### config.mk
export PLATFORM = ihp-sg13g2
export DESIGN_NAME = updown_state_decoder_flat
export DESIGN_NICKNAME = d
export VERILOG_FILES = /design/src/rtl/updown_state_decoder_if.sv /design/src/rtl/updown_state_decoder.sv /design/src/flat_wrapper.sv
export SDC_FILE = /design/constraint.sdc
export NUM_CORES = 1
export LEC_CHECK = 0
export ABC_AREA = 1
export CORE_AREA = 22 22 85 88
export DETAILED_ROUTE_END_ITERATION = 16
export DIE_AREA = 0 0 107 110
export DONT_BUFFER_PORTS = 1
export HOLD_SLACK_MARGIN = 0.08
export PLACE_DENSITY = 0.79
export REMOVE_ABC_BUFFERS = 1
export SYNTH_ARGS = -nofsm -noshare
export SYNTH_HDL_FRONTEND = slang
export SYNTH_SLANG_ARGS = --single-unit
export TNS_END_PERCENT = 5
### constraint.sdc
create_clock -name clk -period 1.6 [get_ports clk]
set_clock_uncertainty 0.2 [all_clocks]
set_input_delay 0.16 -clock clk [delete_from_list [all_inputs] [get_ports clk]]
set_output_delay 0.16 -clock clk [all_outputs]
set_load 0.01 [all_outputs]
### src/rtl/updown_state_decoder_if.sv
// rtl/updown_state_decoder_if.sv - state bus in, decoded press events out
interface updown_state_decoder_if #(
  parameter int CNT_W = 8
);
  logic [2:0]       state_in;
  logic             clr;
  logic             step;
  logic             turn;
  logic             dir;
  logic [CNT_W-1:0] press_cnt;
  logic             err;

  modport master (
    output state_in, clr,
    input  step, turn, dir, press_cnt, err
  );

  modport slave (
    input  state_in, clr,
    output step, turn, dir, press_cnt, err
  );
endinterface

### src/rtl/updown_state_decoder.sv
// rtl/updown_state_decoder.sv - recovers press/turn events from the bouncing counter state bus
module updown_state_decoder #(
  parameter int CNT_W = 8
) (
  input logic                   clk,
  input logic                   rst,
  updown_state_decoder_if.slave bus
);
  typedef enum logic [1:0] {
    S_UP   = 2'd0,
    S_DOWN = 2'd1,
    S_SYNC = 2'd2,
    S_ERR  = 2'd3
  } mode_t;

  localparam logic [CNT_W-1:0] CNT_ONE = 1;

  mode_t            r_mode;
  logic [2:0]       r_prev;
  logic             r_dir;
  logic             r_step;
  logic             r_turn;
  logic [CNT_W-1:0] r_cnt;
  logic             r_err;

  mode_t            w_mode_nxt;
  logic             w_dir_nxt;
  logic             w_step_nxt;
  logic             w_turn_nxt;
  logic [CNT_W-1:0] w_cnt_nxt;
  logic             w_err_nxt;

  logic w_event;
  logic w_inc;
  logic w_dec;
  logic w_top_turn;
  logic w_bot_turn;
  logic w_end_pos;

  // +1/-1 are only legal away from the 7/0 ends; 7->0 and 0->7 never match
  assign w_event    = (bus.state_in != r_prev);
  assign w_inc      = (r_prev != 3'd7) && (bus.state_in == r_prev + 3'd1);
  assign w_dec      = (r_prev != 3'd0) && (bus.state_in == r_prev - 3'd1);
  assign w_top_turn = (r_prev == 3'd7) && (bus.state_in == 3'd6);
  assign w_bot_turn = (r_prev == 3'd0) && (bus.state_in == 3'd1);
  assign w_end_pos  = (bus.state_in == 3'd0) || (bus.state_in == 3'd7);

  always_ff @(posedge clk) begin
    if (!rst) begin
      r_mode <= S_UP;
      r_prev <= 3'd0;
      r_dir  <= 1'b1;
      r_step <= 1'b0;
      r_turn <= 1'b0;
      r_cnt  <= '0;
      r_err  <= 1'b0;
    end else begin
      r_mode <= w_mode_nxt;
      r_prev <= bus.state_in;
      r_dir  <= w_dir_nxt;
      r_step <= w_step_nxt;
      r_turn <= w_turn_nxt;
      r_cnt  <= w_cnt_nxt;
      r_err  <= w_err_nxt;
    end
  end

  always_comb begin
    w_mode_nxt = r_mode;
    w_dir_nxt  = r_dir;
    w_step_nxt = 1'b0;
    w_turn_nxt = 1'b0;
    w_cnt_nxt  = r_cnt;
    w_err_nxt  = r_err;

    if (bus.clr) begin
      w_cnt_nxt  = '0;
      w_err_nxt  = 1'b0;
      w_mode_nxt = S_SYNC;
    end else begin
      case (r_mode)
        S_UP: begin
          if (w_event) begin
            if (w_inc) begin
              w_step_nxt = 1'b1;
              w_cnt_nxt  = r_cnt + CNT_ONE;
            end else if (w_top_turn) begin
              w_step_nxt = 1'b1;
              w_turn_nxt = 1'b1;
              w_cnt_nxt  = r_cnt + CNT_ONE;
              w_mode_nxt = S_DOWN;
              w_dir_nxt  = 1'b0;
            end else begin
              w_err_nxt  = 1'b1;
              w_mode_nxt = S_ERR;
            end
          end
        end
        S_DOWN: begin
          if (w_event) begin
            if (w_dec) begin
              w_step_nxt = 1'b1;
              w_cnt_nxt  = r_cnt + CNT_ONE;
            end else if (w_bot_turn) begin
              w_step_nxt = 1'b1;
              w_turn_nxt = 1'b1;
              w_cnt_nxt  = r_cnt + CNT_ONE;
              w_mode_nxt = S_UP;
              w_dir_nxt  = 1'b1;
            end else begin
              w_err_nxt  = 1'b1;
              w_mode_nxt = S_ERR;
            end
          end
        end
        S_SYNC: begin
          // An end position fixes the direction without a press; otherwise wait for a clean step
          if (w_end_pos) begin
            w_mode_nxt = S_UP;
            w_dir_nxt  = 1'b1;
          end else if (w_event && w_inc) begin
            w_step_nxt = 1'b1;
            w_cnt_nxt  = r_cnt + CNT_ONE;
            w_mode_nxt = S_UP;
            w_dir_nxt  = 1'b1;
          end else if (w_event && w_dec) begin
            w_step_nxt = 1'b1;
            w_cnt_nxt  = r_cnt + CNT_ONE;
            w_mode_nxt = S_DOWN;
            w_dir_nxt  = 1'b0;
          end
        end
        default: begin
          w_err_nxt = 1'b1;
        end
      endcase
    end
  end

  assign bus.step      = r_step;
  assign bus.turn      = r_turn;
  assign bus.dir       = r_dir;
  assign bus.press_cnt = r_cnt;
  assign bus.err       = r_err;
endmodule
### src/flat_wrapper.sv
// flat-port wrapper written by rule: the top's interface ports become plain ports
module updown_state_decoder_flat 
#(
  parameter int CNT_W = 8
)
  (clk, rst, bus_state_in, bus_clr, bus_step, bus_turn, bus_dir, bus_press_cnt, bus_err);
  updown_state_decoder_if #(.CNT_W(CNT_W)) bus_i ();
  input logic clk;
  input logic rst;
  input wire logic [$bits(bus_i.state_in)-1:0] bus_state_in;
  input wire logic [$bits(bus_i.clr)-1:0] bus_clr;
  output wire logic [$bits(bus_i.step)-1:0] bus_step;
  output wire logic [$bits(bus_i.turn)-1:0] bus_turn;
  output wire logic [$bits(bus_i.dir)-1:0] bus_dir;
  output wire logic [$bits(bus_i.press_cnt)-1:0] bus_press_cnt;
  output wire logic [$bits(bus_i.err)-1:0] bus_err;
  assign bus_i.state_in = bus_state_in;
  assign bus_i.clr = bus_clr;
  assign bus_step = bus_i.step;
  assign bus_turn = bus_i.turn;
  assign bus_dir = bus_i.dir;
  assign bus_press_cnt = bus_i.press_cnt;
  assign bus_err = bus_i.err;
  updown_state_decoder #(.CNT_W(CNT_W)) u_core (.clk(clk), .rst(rst), .bus(bus_i));
endmodule
Word-level counts from Yosys, hierarchy flattened
Cells that the tools add are included.

word-level totals
  flip-flop bits (word level) = 17
  input bits = 6
  output and inout port bits = 12
  logic and storage cells = 114

cells by class
  add/subtract/negate cells = 3
  eq/ne operators = 28
  multiplexer cells = 53
  bitwise logic cells = 3
  reduce and logical (&&, ||, !) cells = 19

operators with widths
  cell                 number
  $mux 8               9
  $mux 1               28
  $pmux 8 s3           1
  $mux 2               10
  $reduce_and 7->1     2
  $reduce_and 6->1     2
  $ne 2x2->1 const B   5
  $eq 3x3->1 const B   3
  $ne 3x1->1 const B   3
  $ne 3x3->1 const B   3
  $pmux 1 s3           3
  $reduce_and 9->1     1
  $add 8x1->8 const B  1
  $ne 2x1->1 const B   4
  $eq 3x3->1           2
  $logic_and 1x1->1    6
  $logic_not 3->1      2
  $ne 3x2->1 const B   2
  $pmux 2 s3           1
  $reduce_bool 3->1    2
  $ne 5x2->1 const B   1
  $ne 4x1->1 const B   1
  $reduce_bool 4->1    1
  $add 3x1->3 const B  1
  10 further kinds     12

Depth between registers and ports, before layout
  word-level depth = 9
  mapped depth = 12
  mapped depth without buffers = 12

Least setup slack after synthesis
No wires, ideal clock.

  kind = register to register
  start point = reg u_core.r_cnt[0], in the netlist u_core.bus.press_cnt[0]
  end point = reg u_core.r_cnt[7], in the netlist u_core.bus.press_cnt[7]
  setup time = 0.126 ns
  arrival = 0.995 ns
  data required time = 1.274 ns
  slack = 0.280 ns
  stages on the path, launching flop included = 9
  buffers on the path = 0
  clock period less this slack = 1.320 ns
  path through = dfrbpq_1 nand3_1 nor2b_1 nand2_1 nor2b_1 nand2_1 xnor2_1 nand3_1 a21oi_1

between the ends
  longest elaborated chain between the ends = 5
  elaborated cells on any way between the ends = 11
  those cells by class = add/sub: 1; mux: 10

ends and longest elaborated chain
  item                       RTL line                                                                              text
  start: declaration         updown_state_decoder.sv:23                                                            logic [CNT_W-1:0] r_cnt;
  start signal: assignment   updown_state_decoder.sv:63                                                            r_cnt <= w_cnt_nxt;
  $add 8x1->8 (*)            --
  $mux 8 (on tied branches)  updown_state_decoder.sv:126, updown_state_decoder.sv:87, updown_state_decoder.sv:104
  $mux 8 (on tied branches)  updown_state_decoder.sv:121, updown_state_decoder.sv:84, updown_state_decoder.sv:101
  $mux 8 (on tied branches)  updown_state_decoder.sv:118, updown_state_decoder.sv:83, updown_state_decoder.sv:100
  $pmux 8 s3 (*)             updown_state_decoder.sv:81                                                            case (r_mode)

Every way passes the cells marked *; elsewhere a longest branch is shown, timed or not. The select of a mux whose other input is x is not followed.
A chain may end at the register's enable or synchronous reset.

Worst setup path in the final report
  start point = in bus_state_in[2]
  end point = reg u_core.r_cnt[1], in the netlist u_core.bus.press_cnt[1]

between the ends
  longest elaborated chain between the ends = 6
  elaborated cells on any way between the ends = 28
  those cells by class = eq/ne: 12; mux: 7; reduce/logical: 9

ends and longest elaborated chain
  item                RTL line                     text
  start: declaration  flat_wrapper.sv:10           input wire logic [$bits(bus_i.state_in)-1:0] bus_state_in;
  $eq 3x3->1          updown_state_decoder.sv:42   assign w_inc = (r_prev != 3'd7) && (bus.state_in == r_prev + 3'd1);
  $logic_and 1x1->1   updown_state_decoder.sv:42
  $logic_and 1x1->1   updown_state_decoder.sv:121  end else if (w_event && w_inc) begin
  $mux 8              updown_state_decoder.sv:121
  $mux 8              updown_state_decoder.sv:118  if (w_end_pos) begin
  $pmux 8 s3          updown_state_decoder.sv:81

Several ways; a longest one is shown, not always the timed one. The select of a mux whose other input is x is not followed.

==> impl_results.md <==
- Startpoint Class: primary input
- Core ar.: 4040 sq um
- Skew-Pair Late Insertion Delay: 190 ps
- Fin crit share: 0.980
- Final instance area: 2550 sq um
- Syn avg cell area: 11.9 sq um
- Detailed Place HPWL: 2.94 mm
- XOR/XNOR Fraction of Synth Area: 0.0405
- Bufs and invs on worst path: 2
- Synthesized area: 2150 sq um
- Area occupied by multi-input gates: 1200 sq um
- Total GRT Usage: 0.0495
- Area growth from synthesis to layout: 18.5%
- Critical path required time: 1470 ps
- Metal3 Wirelength: 1.47 mm
- Multiplexer share of the synthesized area: 0
- Max-fanout violation count: 0
- Number of remaining DRC errors: 0
- Initial Utilization: 0.532
- Final min period: 1570 ps
- Final wirelength: 4.07 mm
- Status: finished clean
- CP cell instances: dlygate4sd3_1 -> inv_2 -> nand2_1 -> nand2_1 -> nand2_1 -> nor2_2 -> nand2_2 -> nand2_1 -> nand2_1 -> nand2_2 -> nand2_1 -> nand2_1 -> a21oi_1
- Fin nets: 227
- Crit path max-delay cell type: dlygate4sd3_1
- Synth Warn #: 1
- DRT iter0 DRCs: 87
- Worst-margin pin slew: 158 ps
- First-pass GRT wire length: 6.38 mm
- Antenna Cells: 0
- Metal2 WL: 2.39 mm
- CP most frequent cell: nand2_1
- Final ANT Viol Nets: 0
- Seq/Total Area, Yosys: 0.388
- DR vias/cell: 5.35
- Leakage: 103 nW
- Tap cells: 0
- FF+latch count, synth: 17
- H-tree Lvls: 2
- Critical path class: in2reg
- Root Driver: buf_2
- CTS sink count: 17
- Largest family of logic cells by synthesized area: simple AND/OR/NAND/NOR gates
- Pin count of the biggest net entering global routing: 9
- Simple-Gate Fraction of Synth Area: 0.468
- Arr. time, crit path: 1430 ps
- Final Util: 0.630
- Vias: 1188
- Chip Height: 110 microns
- Share of layout cells above drive strength 1: 0.108
- Antenna violations before repair: 0
- DRT Pass-1 Iters: 4
- Aggregate global routing overflow: 0
- Endpoints failing setup: 0
- Crit-path leading delay family: simple AND/OR/NAND/NOR gates
- Metal4 routed WL: 182 microns
- Fin. max-slew vios: 0
- RSZ-0062 raised after global routing: true
- Top sig layer: Metal5
- TritonCTS Buffers: 5
- Count of cell types in the netlist: 19
- I/O Pins: 18
- Post-synthesis compound-gate area fraction: 0.0422
- Hold WS: 107 ps
- Crit. End Element: flip-flop
- VDD IR max: 3190 uV
- Reg area: 833 sq um
- Max FO, Critical Path: 8
- Die area: 11800 sq um
- Routability cong.: 0.470
- Placed cell areas: 2290 sq um
- IO buf count: 0
- P per Cell Area: 381 nW/um^2
- Mapped Cells: 181
- Vias in the first global route: 1090
- Die Wd: 107 microns
- Hold Path Class: in2reg
- Fillers: 226
- CTS tree: done
- Fmax: 638 MHz
- CTS max path bufs: 2
- Max Cap Viol: 0
- Rows: 17
- Largest stage delay on the critical path: 390 ps
- Max transition margin: 0.937
- Final Hold Vio Count: 0
- Clock transition at path regs: 60 ps
- Average wire per standard cell: 18.3 microns
state kept, by name, summed over array words and instances (netlist names):
name and count:
u_core.bus.dir 1, u_core.bus.err 1, u_core.bus.step 1, u_core.r_prev 3, u_core.bus.press_cnt 8, u_core.r_mode 2
u_core.bus.turn 1
tightest hold or removal path: stages:
cell and delay (ps):
inv_1 40, nand2_2 50, nor3_2 60, nor2_2 80
nor4_1 60
timing repair:
item | CTS | global route
hold buffers | 8 | 0
endpoints found under the setup margin | 0 | 10
setup buffers | 0 | 6
hold endpoints to repair | 17 | 0
resized for setup | 0 | 6
path summary, 6_finish.rpt:
kind / endpoint / depth (start not counted) / slack (ps) / startpoint
worst max register to register: u_core.bus.press_cnt[1] / 10 / 100 / u_core.r_prev[2]
worst min register to register: u_core.bus.err / 2 / 130 / u_core.bus.err
worst max-delay path: u_core.bus.press_cnt[1] / 13 / 30 / bus_state_in[2]
worst min-delay path: u_core.bus.turn / 5 / 110 / bus_state_in[1]
final cells by class:
| cell class | instances | area share |
|---|---|---|
| clock buffers | 5 | 0.0178 |
| multi-input cells | 141 | 0.473 |
| flip-flops and latches | 17 | 0.327 |
| inverters | 22 | 0.0492 |
| tie cells | 17 | 0.0485 |
| repair buffers | 17 | 0.0784 |
| clock inverters | 3 | 0.00641 |
layer usage:
layer,track usage,up-vias
Metal3,0.0682,29
Metal1,-,637
Metal2,0.135,518
Metal5,0,-
Metal4,0.00245,4
through the flow:
step	std cells	power, W	TNS [ps]	setup slack (ps)
floorplan	197	0.000736	0	280
global placement	200	0.000764	0	163
detailed placement	200	0.000767	0	138
CTS	216	0.000947	0	60.6
global route	222	0.00101	-122	-28.7
finish	222	0.000970	0	31.8
where the power goes:
| group | switching [W] | internal (W) |
|---|---|---|
| Sequential | 0.0000135 | 0.000592 |
| Combinational | 0.000120 | 0.0000748 |
| Clock | 0.000102 | 0.0000679 |
| Total | 0.000235 | 0.000734 |
placed cells by master (no fill, tap or decap), types with 4 or more instances in the layout:
master	instances
nand2_1	51
nor2_1	31
inv_1	22
dfrbpq_1	17
tiehi	17
nand3_1	15
dlygate4sd3_1	8
nand2_2	7
nor3_1	7
buf_2	7
buf_1	7
a21oi_1	5
xnor2_1	4
o21ai_1	4
synth_stat cells:
cell type | count | area [sq um]
nor3_2 | 1 | 16.3
and2_1 | 1 | 9.07
nor2b_1 | 5 | 45.4
nor4_1 | 1 | 10.9
nand2_1 | 52 | 377
tiehi | 1 | 7.26
nand3_1 | 15 | 136
nor3_1 | 7 | 63.5
nor2_1 | 32 | 232
dfrbpq_1 | 17 | 833
inv_2 | 3 | 21.8
nor2_2 | 2 | 21.8
xnor2_1 | 4 | 58.1
nand2_2 | 6 | 65.3
a21oi_1 | 6 | 54.4
nand2b_1 | 3 | 27.2
o21ai_1 | 4 | 36.3
inv_1 | 19 | 103
xor2_1 | 2 | 29.0
logic make-up after synthesis:
kind of cell           after synthesis
AO/OA/AOI/OAI                       10
XOR/XNOR                             6
buffers and inverters               22
flip-flops                          17
other                                1
AND/OR/NAND/NOR                    125
Note: power is estimated with default switching activity, not from simulation.
